### config.mk
export PLATFORM = asap7
export DESIGN_NAME = tron_compositor
export DESIGN_NICKNAME = d
export VERILOG_FILES = /design/src/rtl/tron_compositor.sv
export SDC_FILE = /design/constraint.sdc
export NUM_CORES = 1
export LEC_CHECK = 0
export BUFFER_PORTS_ARGS = -buffer_cell BUFx3_ASAP7_75t_R
export CORE_MARGIN = 0.75
export CORE_UTILIZATION = 64
export CORNER = TC
export DETAILED_ROUTE_END_ITERATION = 8
export GPL_TIMING_DRIVEN = 0
export PLACE_DENSITY = 0.95
export SLEW_MARGIN = 10
export SYNTH_ARGS = -nofsm -noshare
export SYNTH_HDL_FRONTEND = slang
export SYNTH_SLANG_ARGS = --single-unit
### constraint.sdc
# times in ps, capacitances in fF
create_clock -name i_clk -period 1280 [get_ports i_clk]
set_input_delay 64 -clock i_clk [delete_from_list [all_inputs] [get_ports i_clk]]
set_output_delay 64 -clock i_clk [all_outputs]
set_load 0.5 [all_outputs]
### src/rtl/tron_compositor.sv
// Per-pixel trail/sprite compositor with a once-per-frame head-point collision prober.
// The framebuffer port is shared: probe reads take it over only during vertical blanking.
module tron_compositor #(
  parameter int unsigned NUM_PLAYERS  = 2,
  parameter int unsigned H_RES        = 640,
  parameter int unsigned V_RES        = 480,
  parameter int unsigned PIX_PER_WORD = 2,
  parameter int unsigned ADDR_W       = 19,
  parameter logic [3:0]  TRAIL_EMPTY  = 4'h8,
  parameter logic [3:0]  SPRITE_KEY   = 4'hF,
  parameter int unsigned X_BIAS       = 16,
  parameter int unsigned HEAD_OFS     = 14,
  parameter int unsigned SIDE_OFS     = 3
) (
  input  logic                     i_clk,
  input  logic                     i_reset,
  input  logic                     i_frame_clk,
  input  logic [9:0]               i_draw_x,
  input  logic [9:0]               i_draw_y,
  input  logic [3:0]               i_sprite_in,
  input  logic [10*NUM_PLAYERS-1:0] i_bike_x,
  input  logic [10*NUM_PLAYERS-1:0] i_bike_y,
  input  logic [2*NUM_PLAYERS-1:0] i_bike_dir,
  input  logic [NUM_PLAYERS-1:0]   i_alive,
  input  logic                     i_crash_clr,
  output logic [ADDR_W-1:0]        o_fb_rd_addr,
  input  logic [15:0]              i_fb_rd_data,
  output logic [3:0]               o_color_enum,
  output logic [NUM_PLAYERS-1:0]   o_crash,
  output logic                     o_probe_done,
  output logic                     o_busy
);

  localparam int unsigned WPL   = H_RES / PIX_PER_WORD;
  localparam int unsigned BPP   = 16 / PIX_PER_WORD;
  localparam int unsigned SEL_W = (PIX_PER_WORD > 1) ? $clog2(PIX_PER_WORD) : 1;
  localparam int unsigned IDX_W = $clog2(NUM_PLAYERS);

  localparam logic signed [11:0] HEAD = 12'(HEAD_OFS);
  localparam logic signed [11:0] SIDE = 12'(SIDE_OFS);
  localparam logic signed [11:0] BIAS = 12'(X_BIAS);

  typedef enum logic [2:0] {StIdle, StWaitBlank, StIssue, StCheck, StDone} state_e;

  function automatic logic [3:0] f_nib(input logic [15:0] d, input logic [SEL_W-1:0] s);
    logic [3:0] n;
    n = d[3:0];
    for (int unsigned k = 0; k < PIX_PER_WORD; k++) begin
      if (32'(s) == k) n = d[k*BPP +: 4];
    end
    return n;
  endfunction

  state_e                    r_state, w_state_nxt;
  logic [IDX_W-1:0]          r_idx, w_idx_nxt;
  logic                      r_fc, r_fc_edge, r_pending, w_pending_nxt;
  logic                      w_req, w_latch, w_adv, w_vblank;
  logic [10*NUM_PLAYERS-1:0] r_bx, r_by;
  logic [2*NUM_PLAYERS-1:0]  r_dir;
  logic [NUM_PLAYERS-1:0]    r_alive, r_crash, w_crash_set;
  logic [ADDR_W-1:0]         r_addr;
  logic [SEL_W-1:0]          r_psel;
  logic                      r_poff;

  logic [SEL_W-1:0]          r_sel1, r_sel2;
  logic [3:0]                r_spr1, r_spr2, r_color;
  logic                      r_blank1, r_blank2;

  logic [ADDR_W-1:0]         w_pix_addr, w_probe_addr;
  logic [SEL_W-1:0]          w_pix_sel, w_probe_sel;
  logic                      w_pix_blank, w_probe_off, w_probe_rd;
  logic [9:0]                w_bx, w_by;
  logic [1:0]                w_dir;
  logic signed [11:0]        w_ox, w_oy, w_px, w_py;

  assign w_pix_addr  = ADDR_W'(32'(i_draw_x) / PIX_PER_WORD + 32'(i_draw_y) * WPL);
  assign w_pix_sel   = SEL_W'(32'(i_draw_x) % PIX_PER_WORD);
  assign w_pix_blank = (32'(i_draw_x) >= H_RES) || (32'(i_draw_y) >= V_RES);
  assign w_vblank    = 32'(i_draw_y) >= V_RES;
  assign w_req       = r_fc_edge | r_pending;

  // Geometry is evaluated for the player the FSM will hold next, so the address
  // is already registered during ISSUE and the RAM word lands in CHECK.
  always_comb begin
    w_bx  = r_bx[int'(w_idx_nxt)*10 +: 10];
    w_by  = r_by[int'(w_idx_nxt)*10 +: 10];
    w_dir = r_dir[int'(w_idx_nxt)*2 +: 2];
    w_ox  = SIDE;
    w_oy  = SIDE;
    unique case (w_dir)
      2'b00: begin w_ox = SIDE;  w_oy = -HEAD; end
      2'b01: begin w_ox = SIDE;  w_oy = HEAD;  end
      2'b10: begin w_ox = -HEAD; w_oy = SIDE;  end
      2'b11: begin w_ox = HEAD;  w_oy = SIDE;  end
    endcase
    w_px = $signed({2'b00, w_bx}) + BIAS + w_ox;
    w_py = $signed({2'b00, w_by}) + w_oy;
  end

  assign w_probe_off  = w_px[11] | w_py[11] | (32'($unsigned(w_px)) >= H_RES) |
                        (32'($unsigned(w_py)) >= V_RES);
  assign w_probe_addr = ADDR_W'(32'($unsigned(w_px)) / PIX_PER_WORD +
                                32'($unsigned(w_py)) * WPL);
  assign w_probe_sel  = SEL_W'(32'($unsigned(w_px)) % PIX_PER_WORD);
  assign w_probe_rd   = (w_state_nxt == StIssue) && r_alive[w_idx_nxt] && !w_probe_off;

  always_comb begin
    w_state_nxt   = r_state;
    w_idx_nxt     = r_idx;
    w_pending_nxt = r_pending;
    w_crash_set   = '0;
    w_latch       = 1'b0;
    w_adv         = 1'b0;
    unique case (r_state)
      StIdle: begin
        if (w_req) begin
          w_state_nxt = StWaitBlank;
          w_idx_nxt   = '0;
          w_latch     = 1'b1;
        end
      end
      StWaitBlank: if (w_vblank) w_state_nxt = StIssue;
      StIssue: begin
        if (!r_alive[r_idx]) begin
          w_adv = 1'b1;
        end else if (r_poff) begin
          w_crash_set[r_idx] = 1'b1;
          w_adv              = 1'b1;
        end else begin
          w_state_nxt = StCheck;
        end
      end
      StCheck: begin
        if (f_nib(i_fb_rd_data, r_psel) != TRAIL_EMPTY) w_crash_set[r_idx] = 1'b1;
        w_adv = 1'b1;
      end
      StDone:  w_state_nxt = StIdle;
      default: w_state_nxt = StIdle;
    endcase
    if (w_adv) begin
      if (r_idx == IDX_W'(NUM_PLAYERS - 1)) begin
        w_state_nxt = StDone;
      end else begin
        w_idx_nxt   = r_idx + IDX_W'(1);
        w_state_nxt = w_vblank ? StIssue : StWaitBlank;
      end
    end
    if (r_state == StIdle) w_pending_nxt = 1'b0;
    else if (r_fc_edge)    w_pending_nxt = 1'b1;
  end

  always_ff @(posedge i_clk) begin
    if (i_reset) begin
      r_state   <= StIdle;
      r_idx     <= '0;
      r_fc      <= 1'b0;
      r_fc_edge <= 1'b0;
      r_pending <= 1'b0;
      r_bx      <= '0;
      r_by      <= '0;
      r_dir     <= '0;
      r_alive   <= '0;
      r_crash   <= '0;
      r_psel    <= '0;
      r_poff    <= 1'b0;
    end else begin
      r_state   <= w_state_nxt;
      r_idx     <= w_idx_nxt;
      r_fc      <= i_frame_clk;
      r_fc_edge <= i_frame_clk & ~r_fc;
      r_pending <= w_pending_nxt;
      if (w_latch) begin
        r_bx    <= i_bike_x;
        r_by    <= i_bike_y;
        r_dir   <= i_bike_dir;
        r_alive <= i_alive;
      end
      // A same-cycle set overrides the clear.
      r_crash <= (i_crash_clr ? '0 : r_crash) | w_crash_set;
      if (w_state_nxt == StIssue) begin
        r_psel <= w_probe_sel;
        r_poff <= w_probe_off;
      end
    end
  end

  always_ff @(posedge i_clk) begin
    if (i_reset) begin
      r_addr   <= '0;
      r_sel1   <= '0;
      r_sel2   <= '0;
      r_spr1   <= '0;
      r_spr2   <= '0;
      r_blank1 <= 1'b1;
      r_blank2 <= 1'b1;
      r_color  <= '0;
    end else begin
      r_addr   <= w_probe_rd ? w_probe_addr : w_pix_addr;
      r_sel1   <= w_pix_sel;
      r_sel2   <= r_sel1;
      r_spr1   <= i_sprite_in;
      r_spr2   <= r_spr1;
      r_blank1 <= w_pix_blank;
      r_blank2 <= r_blank1;
      r_color  <= r_blank2 ? 4'h0 :
                  (r_spr2 != SPRITE_KEY) ? r_spr2 : f_nib(i_fb_rd_data, r_sel2);
    end
  end

  assign o_fb_rd_addr = r_addr;
  assign o_color_enum = r_color;
  assign o_crash      = r_crash;
  assign o_probe_done = (r_state == StDone);
  assign o_busy       = (r_state == StWaitBlank) || (r_state == StIssue) ||
                        (r_state == StCheck);

endmodule

### Yosys cells after proc, flatten, opt, wreduce, memory -nomap -nowiden

Index checks and enable logic that the tools add are counted.

| operators by class | value |
|---|---|
| multiplexer cells | 35 |
| eq/ne operators | 10 |
| $mul | 3 |
| add/subtract/negate cells | 6 |
| bitwise gates (word level) | 7 |
| order comparisons | 7 |
| shift-type cells | 3 |
| div/mod/pow operators | 0 |
| reductions and logical operators | 13 |

Operator list:

| kind | count |
|---|---|
| one-hot mux 12 bit (3 select lines) | 2 |
| variable part select 20 x 32 -> 10 bit | 1 |
| variable part select 20 x 6 -> 10 bit | 1 |
| adder 11 x 19 -> 19 bit | 1 |
| adder 9 x 19 -> 19 bit | 1 |
| two-way mux 19 bit | 1 |
| two-way mux 3 bit | 6 |
| two-way mux 4 bit | 4 |
| multiplier 10 x 3 -> 13 bit (second input constant) | 1 |
| multiplier 12 x 3 -> 13 bit (second input constant) | 1 |
| two-way mux 1 bit | 13 |
| adder 11 x 12 -> 12 bit | 1 |
| adder 12 bit | 1 |
| greater-or-equal comparator 12 x 10 -> 1 bit (second input constant) | 1 |
| greater-or-equal comparator 12 x 9 -> 1 bit (second input constant) | 1 |
| one-hot mux 3 bit (4 select lines) | 1 |
| adder 10 x 5 -> 11 bit (second input constant) | 1 |
| greater-or-equal comparator 10 bit (second input constant) | 1 |
| greater-or-equal comparator 10 x 9 -> 1 bit (second input constant) | 1 |
| two-way mux 2 bit | 5 |
| == test 3 x 2 -> 1 bit (second input constant) | 3 |
| != test 4 bit (second input constant) | 2 |
| OR reduction 2 bit | 4 |
| == test 2 bit (second input constant) | 2 |
| other kinds (20) | 28 |

| storage, ports and cells | value |
|---|---|
| RAM bits | 0 |
| latch bits | 0 |
| flip-flop bits (word level) | 92 |
| memories kept | 0 |
| output and inout port bits | 27 |
| bits in read-only memories | 0 |
| input bits | 90 |

### Longest topological paths before layout

Gate-level depths: netlist of run 1.

| logic depth | value |
|---|---|
| depth in word-level cells | 16 |
| gate-level depth with buffers | 24 |

### Worst setup path after synthesis of run 1

OpenSTA, ideal clock, no wires.

| timing | value |
|---|---|
| path kind | register to register |
| start | reg r_state[2] |
| end | reg r_addr[17], in the netlist o_fb_rd_addr[17] |
| data required time | 1,260.3 ps |
| path buffers | 3 |
| library setup time | 19.7 ps |
| cell stages (with the launch flop) | 24 |
| slack | 565.2 ps |
| arrival | 695.1 ps |
| clock period less this slack | 714.8 ps |
| cell sequence | DFFHQNx1 AND3x2 AO21x1 BUFx3 OAI21x1 BUFx3 BUFx4f AO21x1 OA21x2 AOI21x1 XOR2x2 XNOR2x2 NOR2x1 FAx1 INVx1 FAx1 INVx1 NAND3x1 AO21x1 AO21x1 AO211x2 OA211x2 AND5x1 OA31x2 |

| on the way | value |
|---|---|
| longest elaborated chain between the ends | 15 |
| elaborated cells on any way between the ends | 43 |
| those cells by class | add/sub: 4; mul: 2; order compare: 2; eq/ne: 7; shift: 3; mux: 15; bitwise: 3; reduce/logical: 7 |

Ends and longest elaborated chain:

| item | RTL line | source |
|---|---|---|
| start: declaration | 54 | `state_e r_state, w_state_nxt;` |
| start signal: assignment | 154 | `r_state <= StIdle;` |
| start signal: assignment | 167 | `r_state <= w_state_nxt;` |
| parallel branches: the longest is 14 deep, another holds adder 11 x 19 -> 19 bit | - |  |
| two-way mux 19 bit * | 198 | `r_addr <= w_probe_rd ? w_probe_addr : w_pix_addr;` |
| end signal: assignment | 198 |  |
| end: declaration | 61 | `logic [ADDR_W-1:0] r_addr;` |

Every way passes the cells marked *. The select of a mux whose other input is x is not followed.
A chain may end at the register's enable or synchronous reset.

### Worst setup path after layout of run 1

| timing | value |
|---|---|
| start | reg r_state[2] |
| end | reg r_addr[14], in the netlist o_fb_rd_addr[14] |

The elaborated chain is that of the path after synthesis.

==> results of run 1 <==
[stage by stage]
stage | cells | hold slack, ps | worst slack, ps
2_1_floorplan | 870 | 45.7 | 565
3_5_place_dp | 1067 | 49.4 | 513
4_1_cts | 1083 | 7.12 | 507
3_3_place_gp | 1067 | 48.9 | 520
6_report | 1083 | 7.52 | 500
5_1_grt | 1083 | 3.40 | 477
[final cells by class]
class | count | area [um^2] | area share
Sequential cell | 92 | 26.8 | 0.219
Inverter | 77 | 3.41 | 0.0279
Clock buffer | 14 | 2.78 | 0.0228
Timing Repair Buffer | 103 | 9.01 | 0.0737
Clock inverter | 2 | 0.219 | 0.00179
Tap cell | 94 | 2.74 | 0.0224
Buffer | 54 | 4.53 | 0.0371
Multi-Input combinational cell | 647 | 72.8 | 0.595
[Yosys cell counts (all sizes together)]
library cell  count
NAND3             5
NOR3              4
AND3             29
MAJ               4
AO221            11
OA21             19
AO32             10
OR3              28
FA               10
AND2             70
OA222             1
AOI211            3
OA22              3
AOI21            18
OAI21            13
OAI22             6
AO22              4
OR5               3
AO21             64
XNOR2            53
OA31              3
BUF              54
XOR2             23
NAND2            78
OR4               8
AOI22             4
NOR2             43
AO33              1
DFFHQN           92
AO31              3
AND4              5
OA211            98
OR2              14
AO211             5
AOI221            2
AND5              2
INV              77
[cell families after synthesis]
kind of cell / Yosys count / synth area share
AND/OR/NAND/NOR: 289 / 0.246
AO/OA/AOI/OAI: 268 / 0.293
buffers and inverters: 131 / 0.0739
flip-flops: 92 / 0.249
XOR/XNOR: 76 / 0.113
adder cells (fa/ha/maj): 14 / 0.0239
[sequential cells by signal, indices dropped and copies added (netlist names), 2 cells and up]
| signal | count |
|---|---|
| r_alive | 2 |
| r_bx | 20 |
| r_state | 3 |
| o_color_enum | 4 |
| r_spr2 | 4 |
| o_crash | 2 |
| r_by | 20 |
| o_fb_rd_addr | 19 |
| r_spr1 | 4 |
| r_dir | 4 |
[metal layers]
metal | routed length (um) | vias to the layer above | global-route usage | share of wire
M1 | - | 3249 | - | -
M2 | 752 | 4452 | 0.270 | 0.34
M3 | 1170 | 543 | 0.291 | 0.53
M4 | 202 | 82 | 0.0265 | 0.092
M5 | 64 | 0 | 0.0289 | 0.029
M6 | 0 | 0 | 0 | 0
M7 | 0 | - | 0 | 0
[where the power goes]
part	total (mW)	switching (mW)	internal, mW	leakage [nW]
logic	0.278	0.133	0.145	85.0
clock network	0.0779	0.0318	0.0461	4.36
registers	0.0989	0.00483	0.0940	20.6
total	0.455	0.170	0.285	110
[path summary, 6_finish.rpt]
check,from,to,slack [ps],depth (start not counted)
worst max-delay path,r_state[2],o_fb_rd_addr[14],500,23
worst min-delay path,i_draw_x[0],r_sel1,8,2
worst max register to register,r_state[2],o_fb_rd_addr[14],500,23
worst min register to register,r_spr1[1],r_spr2[1],47,1
[critical path, cell delays in order, from the launching register on]
cell	delay (ps)
DFFHQNx1	85
AND3x2	46
AO21x1	25
BUFx3	28
OAI21x1	19
BUFx3	34
BUFx4f	31
AO21x1	32
OA21x2	28
AOI21x1	18
XOR2x2	41
XNOR2x2	36
NOR2x1	14
FAx1	31
INVx1	28
FAx1	33
INVx1	22
AO21x1	30
AND3x1	22
OA21x2	24
OA211x2	46
NAND2x1	27
XNOR2x2	40
OA211x2	31
==> results.json, run 1 <==
{
  "synthTopCellsByArea": "DFFHQNx1 (25%), OA211x2 (11%), XNOR2x2 (7.8%), NAND2x1 (6.2%), AND2x2 (5.6%)",
  "ir_drop_mv": 1.68,
  "final_area_um2": 122,
  "hp-class": "in -> reg",
  "cts_tree": "done",
  "run_status": "finished clean",
  "final_cell_mix": "BUFx3 (110), OA211x2 (98), DFFHQNx1 (92)",
  "cts.path.max_buffers": 2,
  "place_hpwl_mm": 1.76,
  "drtPass1Iterations": 4,
  "initial_core_util": 0.657,
  "synth_top_area_frac": 0.249,
  "finalWirelength_mm": 2.19,
  "drt-initial-drc-count": 220,
  "syn_inst": 870,
  "fp.dieW_um": 14.5,
  "die_h_um": 14.5,
  "relSlewSlack": 0.668,
  "fmax_ghz": 1.28,
  "placementRows": 47,
  "synth.distinct_cells": 46,
  "ys_seq_area_frac": 0.249,
  "tns_ps": 0,
  "rsz0062_at_grt": "false",
  "htree_levels": 3,
  "cp.arrival_ps": 845,
  "synth_nets": 970,
  "crit_required_ps": 1345,
  "critPathLaunchType": "flip-flop",
  "drc": 0,
  "clockRootBuffer": "BUFx4",
  "wl_per_cell_um": 2.02,
  "postCtsSetupBuffers": 0,
  "syn_avg_cell_area_um2": 0.124,
  "final_net_count": 1084,
  "power.total_mw": 0.455,
  "cts_buffers": 9,
  "grt_pass1_wl_mm": 3.54,
  "tightest_slew_ps": 106,
  "slew_violations": 0,
  "hold_viol_final": 0,
  "final_util": 0.747,
  "grt_max_degree": 17,
  "ys_ff_latch": 92,
  "timing.final.crit_share": 0.610,
  "layout-drive-gt1-share": 0.480,
  "vias_per_cell": 7.69,
  "drtAntennaViolNets": 0,
  "clkLatencyLatePin_ps": 70,
  "vias": 8326,
  "clkTransAtPathRegs_ps": 32,
  "crit_fanout": 10,
  "setup_violations": 0,
  "placed_cell_area_um2": 119,
  "portBuffers": 103,
  "worstSetupPathType": "reg -> reg",
  "pwr_density_cell_mw_per_mm2": 3720,
  "area_growth_pct": 13.7,
  "ctsResizeCount": 0,
  "grt_pass1_vias": 7694,
  "finClkSkew_ps": 6.29,
  "drv_cap": 0,
  "io_pins": 117,
  "grt_util_all_layers": 0.129,
  "final_common_cell": "BUFx3",
  "diodes": 0,
  "core_um2": 164,
  "cts_sinks": 92,
  "leakage_nw": 110,
  "end_kind": "flip-flop",
  "syn_area_um2": 108,
  "yosysTopAreaCell": "DFFHQNx1",
  "gp_congestion": 0.605,
  "fill_cells": 770,
  "grt-ovfl-total": 0,
  "hold_buffers": 0,
  "period_minus_slack_ps": 780,
  "ys_warn_count": 1,
  "fp.dieArea_um2": 209
}
No activity file was read; power rests on OpenSTA's default activity.
==> run 2: changes to the inputs <==
--- a/config.mk
+++ b/config.mk
@@ -7,11 +7,11 @@
 export LEC_CHECK = 0
 export BUFFER_PORTS_ARGS = -buffer_cell BUFx3_ASAP7_75t_R
 export CORE_MARGIN = 0.75
-export CORE_UTILIZATION = 64
+export CORE_UTILIZATION = 59
 export CORNER = TC
 export DETAILED_ROUTE_END_ITERATION = 8
 export GPL_TIMING_DRIVEN = 0
-export PLACE_DENSITY = 0.95
+export PLACE_DENSITY = 0.94
 export SLEW_MARGIN = 10
 export SYNTH_ARGS = -nofsm -noshare
 export SYNTH_HDL_FRONTEND = slang
==> constraint.sdc (replaced) <==
# times in ps, capacitances in fF
create_clock -name i_clk -period 780 [get_ports i_clk]
set_input_delay 39 -clock i_clk [delete_from_list [all_inputs] [get_ports i_clk]]
set_output_delay 39 -clock i_clk [all_outputs]
set_load 0.5 [all_outputs]
==> run 2 against run 1 <==
- first-iteration DRC count is 13% lower
- design area increased by 3.4%
- power grew 60%
- critical endpoint is now o_fb_rd_addr[17]
- routed wire length is 5.8% higher
==> results.json, run 2 (synthesis gave the netlist of run 1 again) <==
{
  "run_status": "finished clean",
  "fill_cells": 848,
  "grt_max_degree": 16,
  "period_minus_slack_ps": 766,
  "finalWirelength_mm": 2.32,
  "slew_violations": 0,
  "final_util": 0.711,
  "drv_cap": 0,
  "portBuffers": 103,
  "r2r_end": "o_fb_rd_addr[17]",
  "cts_tree": "done",
  "tightest_slew_ps": 105,
  "final_net_count": 1145,
  "hp-class": "in -> reg",
  "crit_path_start": "r_state[1]",
  "grt_util_all_layers": 0.124,
  "relSlewSlack": 0.671,
  "vias_per_cell": 7.43,
  "timing.final.crit_share": 0.982,
  "rr_worst_depth": 24,
  "placementRows": 49,
  "grt_pass1_vias": 8037,
  "critPathLaunchType": "flip-flop",
  "drtAntennaViolNets": 0,
  "crit_required_ps": 835,
  "area_growth_pct": 17.6,
  "io_pins": 117,
  "final_common_cell": "BUFx3",
  "cts.path.max_buffers": 2,
  "cp.arrival_ps": 821,
  "place_hpwl_mm": 1.78,
  "grt_pass1_wl_mm": 3.68,
  "post-place-ws_ps": 15.7,
  "ir_drop_mv": 2.72,
  "initial_core_util": 0.605,
  "hold_slack_ps": 4.81,
  "layout-drive-gt1-share": 0.513,
  "worstSetupPathType": "reg -> reg",
  "leakage_nw": 113,
  "fp.dieW_um": 15.0,
  "die_h_um": 15.0,
  "end_kind": "flip-flop",
  "clockRootBuffer": "BUFx4",
  "core_um2": 178,
  "final_cell_mix": "BUFx3 (111), BUFx2 (98), OA211x2 (98)",
  "gp_congestion": 0.602,
  "wl_per_cell_um": 2.02,
  "drtPass1Iterations": 4,
  "hold_viol_final": 0,
  "rsz0062_at_grt": "true",
  "drc": 0,
  "critical_path.endpoint": "o_fb_rd_addr[17]",
  "reg2reg_from": "r_state[1]",
  "fin_ws_ps": 14.4,
  "fmax_ghz": 1.31,
  "cts_sinks": 92,
  "fp.dieArea_um2": 225,
  "pwr_density_cell_mw_per_mm2": 5770,
  "setup_violations": 0,
  "r2r_slack_ps": 14,
  "grt-ovfl-total": 0,
  "htree_levels": 3,
  "finClkSkew_ps": 5.44,
  "crit_fanout": 10,
  "clkTransAtPathRegs_ps": 29,
  "clkLatencyLatePin_ps": 68,
  "cts_buffers": 9,
  "drt-initial-drc-count": 192,
  "vias": 8531,
  "diodes": 0
}
==> run 2: where the power goes <==
| part | switching (mW) | internal, mW | total, mW |
|---|---|---|---|
| clock network | 0.0493 | 0.0534 | 0.103 |
| registers | 0.00801 | 0.154 | 0.162 |
| logic | 0.222 | 0.243 | 0.464 |
| total | 0.279 | 0.451 | 0.730 |
==> run 2: worst min-delay path by stage <==
stage / startpoint / endpoint / slack [ps] / cells past startpoint
final: i_sprite_in[1] / r_spr1[1] / 5 / 3
after detailed placement: r_spr1[3] / r_spr2[3] / 50 / 1
after global routing: i_sprite_in[1] / r_spr1[1] / 1 / 3
after global placement: r_spr1[1] / r_spr2[1] / 49 / 1
after CTS: i_sprite_in[2] / r_spr1[2] / 0.5 / 3
after floorplan: i_frame_clk / r_fc_edge / 42 / 1
==> run 2: worst max-delay path: stages (launching register included) <==
cell and delay, ps:
DFFHQNx1 56, BUFx4f 26, AND3x2 40, AO21x1 24, BUFx3 27, OAI21x1 20, BUFx4f 30, BUFx4f 29
AO21x1 32, OA21x2 28, AOI21x1 18, XOR2x2 41, XNOR2x2 36, NOR2x1 15, FAx1 34, INVx1 29
FAx1 33, INVx1 22, NAND3x1 23, AO21x1 29, AO21x1 28, AO211x2 28, OA211x2 31, AND5x1 39
OA31x2 27
==> run 2: per-layer routing <==
layer,global-route usage,up-vias,share of wire,routed length (um)
M1,-,3370,-,-
M2,0.252,4524,0.33,769
M3,0.288,554,0.55,1270
M4,0.0288,83,0.091,212
M5,0.0273,0,0.029,67
M6,0,0,0,0
M7,0,-,0,0
==> run 2: repair_timing <==
action | 4_1_cts | 5_1_grt
endpoints found under the hold margin | 55 | 5
endpoints found under the setup margin | 0 | 4
gates resized for setup | 0 | 4
hold buffers | 54 | 5
setup buffers | 0 | 2
==> run 2: final cells by class <==
class	instances	area, um^2	share of cell area
repair buffers	164	13.5	0.107
flip-flops and latches	92	26.8	0.212
inverters	77	3.43	0.0271
well taps	98	2.86	0.0226
clock inverters	2	0.394	0.00311
clock buffers	14	2.08	0.0165
plain buffers	54	4.56	0.0361
multi-input cells	647	72.9	0.576
==> run 2: per-stage QoR <==
step                setup TNS, ps  power [mW]  area (um^2)  instances
floorplan                       0       0.572          108        870
global placement                0       0.614          119       1071
detailed placement              0       0.620          119       1071
CTS                             0       0.723          126       1141
global route                -2.65       0.751          127       1148
finish                          0       0.730          127       1148
==> run 3: changes to the inputs <==
--- a/config.mk
+++ b/config.mk
@@ -5,14 +5,16 @@
 export SDC_FILE = /design/constraint.sdc
 export NUM_CORES = 1
 export LEC_CHECK = 0
+export ABC_AREA = 1
 export BUFFER_PORTS_ARGS = -buffer_cell BUFx3_ASAP7_75t_R
+export CORE_ASPECT_RATIO = 0.5
 export CORE_MARGIN = 0.75
 export CORE_UTILIZATION = 59
 export CORNER = TC
 export DETAILED_ROUTE_END_ITERATION = 8
 export GPL_TIMING_DRIVEN = 0
 export PLACE_DENSITY = 0.94
-export SLEW_MARGIN = 10
+export SLEW_MARGIN = 30
 export SYNTH_ARGS = -nofsm -noshare
 export SYNTH_HDL_FRONTEND = slang
 export SYNTH_SLANG_ARGS = --single-unit
==> run 3 against run 2 <==
- worst hold slack got worse by 0.70 ps
- via count shrank 2.8%
- sequential share of layout area fell by 0.058 points
- sequential cell count stayed put
- non-clock buffer count decreased by 8
- critical path depth increased by 2
- synthesized area stayed put
- global-route usage is 0.64 points lower
- first-iteration DRC count fell by 29%
- clock-buffer cell count is 3 lower
- design area grew 0.22%
- synthesized cell count increased by 5.1%
- largest cell class unchanged
- highest routed layer unchanged
==> results.json, run 3 <==
{
  "run_status": "finished clean",
  "seq_area_um2": 26.8,
  "critPathLaunchType": "flip-flop",
  "finalWirelength_mm": 2.18,
  "fp.dieW_um": 20.6,
  "synthTopCellsByArea": "DFFHQNx1 (25%), NAND2x1 (8.5%), OA21x2 (8.3%), OAI21x1 (8.2%), AOI21x1 (6.8%)",
  "placed_cell_area_um2": 119,
  "drv_cap": 0,
  "synthTopCellsByCount": "INVx1 (133), NAND2x1 (104), DFFHQNx1 (92)",
  "fin_ws_ps": 28.3,
  "fmax_ghz": 1.33,
  "relSlewSlack": 0.697,
  "ys_warn_count": 1,
  "gp_congestion": 0.590,
  "fill_cells": 809,
  "cts_sinks": 92,
  "final_area_um2": 127,
  "portBuffers": 108,
  "final_net_count": 1203,
  "vias_per_cell": 7.04,
  "timing.final.crit_share": 0.964,
  "post-place-ws_ps": -0.332,
  "synthSimpleGateAreaFrac": 0.266,
  "syn_area_um2": 108,
  "hold_viol_final": 0,
  "final_cell_mix": "INVx1 (132), BUFx3 (117), NAND2x1 (104)",
  "initial_core_util": 0.597,
  "placementRows": 35,
  "htree_levels": 3,
  "grt_max_degree": 18,
  "drtPass1Iterations": 4,
  "clockRootBuffer": "BUFx4",
  "end_kind": "flip-flop",
  "grt_util_all_layers": 0.118,
  "die_h_um": 11.0,
  "synth_comb_area_leader": "compound AO/OA/AOI/OAI gates",
  "worstSetupPathType": "reg -> reg",
  "final_common_cell": "INVx1",
  "rsz0062_at_grt": "false",
  "synth_compound_area_frac": 0.295,
  "crit_required_ps": 833,
  "synth_xor_area_frac": 0.0880,
  "vias": 8291,
  "cts_tree": "done",
  "layout-drive-gt1-share": 0.422,
  "synthAdderAreaFrac": 0.0190,
  "syn_avg_cell_area_um2": 0.118,
  "clkTransAtPathRegs_ps": 33,
  "synth.distinct_cells": 36,
  "place_hpwl_mm": 1.73,
  "finClkSkew_ps": 7.16,
  "yosysMostFrequentCell": "INVx1",
  "multi_input_area_um2": 71.9,
  "tightest_slew_ps": 96.9,
  "area_growth_pct": 17.9,
  "yosysTopAreaCell": "DFFHQNx1",
  "drt-initial-drc-count": 136,
  "setup_violations": 0,
  "grt-ovfl-total": 0,
  "r2r_slack_ps": 28,
  "crit_fanout": 10,
  "wl_per_cell_um": 1.85,
  "synth_nets": 1014,
  "syn_inst": 914,
  "core_um2": 180,
  "drc": 0,
  "diodes": 0,
  "cts.path.max_buffers": 2,
  "ys_seq_area_frac": 0.249,
  "grt_pass1_vias": 7885,
  "async_flop_share": 0,
  "cts_buffers": 9,
  "io_pins": 117,
  "fp.dieArea_um2": 228,
  "synth_top_area_frac": 0.249,
  "cp.arrival_ps": 804,
  "ys_ff_latch": 92,
  "period_minus_slack_ps": 752,
  "hp-class": "in -> reg",
  "slew_violations": 0,
  "drtAntennaViolNets": 0,
  "synth_ff_type": "DFFHQNx1",
  "clkLatencyLatePin_ps": 70,
  "grt_pass1_wl_mm": 3.56
}
==> run 3: changes by cell type after synthesis, sizes merged, moves of 39 or more <==
| cell | before | now |
|---|---|---|
| AO21 | 64 | 25 |
| AOI21 | 18 | 63 |
| INV | 77 | 141 |
| OA21 | 19 | 88 |
| OA211 | 98 | 27 |
| OAI21 | 13 | 76 |
==> run 3: metrics by stage <==
stage               TNS [ps]   util  hold slack (ps)  instances
floorplan                  0      -             42.3        914
CTS                        0  0.699            0.212       1168
global placement           0  0.661             46.2       1092
detailed placement    -0.332  0.661             46.1       1092
global route               0  0.704         -0.00520       1178
finish                     0  0.704             4.11       1178
==> run 3: cell families (layout without fill, tap and decap cells) <==
kind of cell / Yosys count / count (layout)
simple gates: 293 / 293
compound gates: 287 / 287
buf+inv: 173 / 367
flops: 92 / 92
xor+xnor: 59 / 59
fa+ha+maj: 10 / 10
==> run 3: worst paths after layout <==
path | start | to | cells after the start
max | r_idx | o_fb_rd_addr[15] | 26
min | i_bike_y[8] | r_by[8] | 3
max reg2reg | r_idx | o_fb_rd_addr[15] | 26
min reg2reg | r_blank1 | r_blank2 | 1
==> run 3: cell type report <==
class                      count  area share
multi-input combinational    649       0.567
clock inverter                 5     0.00793
inverter                     141      0.0500
clock buffer                  11      0.0116
buffer                        31      0.0201
timing repair buffer         179       0.116
tap                           70      0.0161
sequential                    92       0.212
==> run 3: worst max-delay path: stages, from the launching register on <==
cell and delay, ps:
DFFHQNx1 71, BUFx3 30, NAND2x1 17, NAND2x1 13, AOI21x1 23, BUFx3 28, OAI21x1 12, OAI21x1 15
BUFx2 47, NOR2x1 25, BUFx2 42, XOR2x2 40, AOI21x1 19, AOI21x1 17, OAI21x1 23, XNOR2x2 45
FAx1 42, INVx1 26, NAND2x1 21, AOI21x1 14, OAI21x1 24, NOR2x1 29, NAND3x1 29, NOR2x2 21
AOI21x1 22, OAI21x1 17, AOI21x1 14
==> run 3: layer usage <==
layer / wire length (um) / GRT usage / share of wire / vias to the layer above
M3: 1070 / 0.249 / 0.49 / 470
M1: - / - / - / 3323
M2: 833 / 0.273 / 0.38 / 4405
M7: 0 / 0 / 0 / -
M6: 0 / 0 / 0 / 0
M4: 215 / 0.0249 / 0.099 / 93
M5: 56 / 0.0226 / 0.026 / 0
==> run 3: timing repair <==
item,4_1_cts,5_1_grt
hold buffers,58,8
setup endpoints to repair,2,3
pin swaps,1,0
setup buffers,2,3
gates resized for setup,0,4
endpoints found under the hold margin,59,8
Power of run 3 is not shown: default switching activity piles up to over one toggle a cycle in this logic, so the estimate is an artifact.
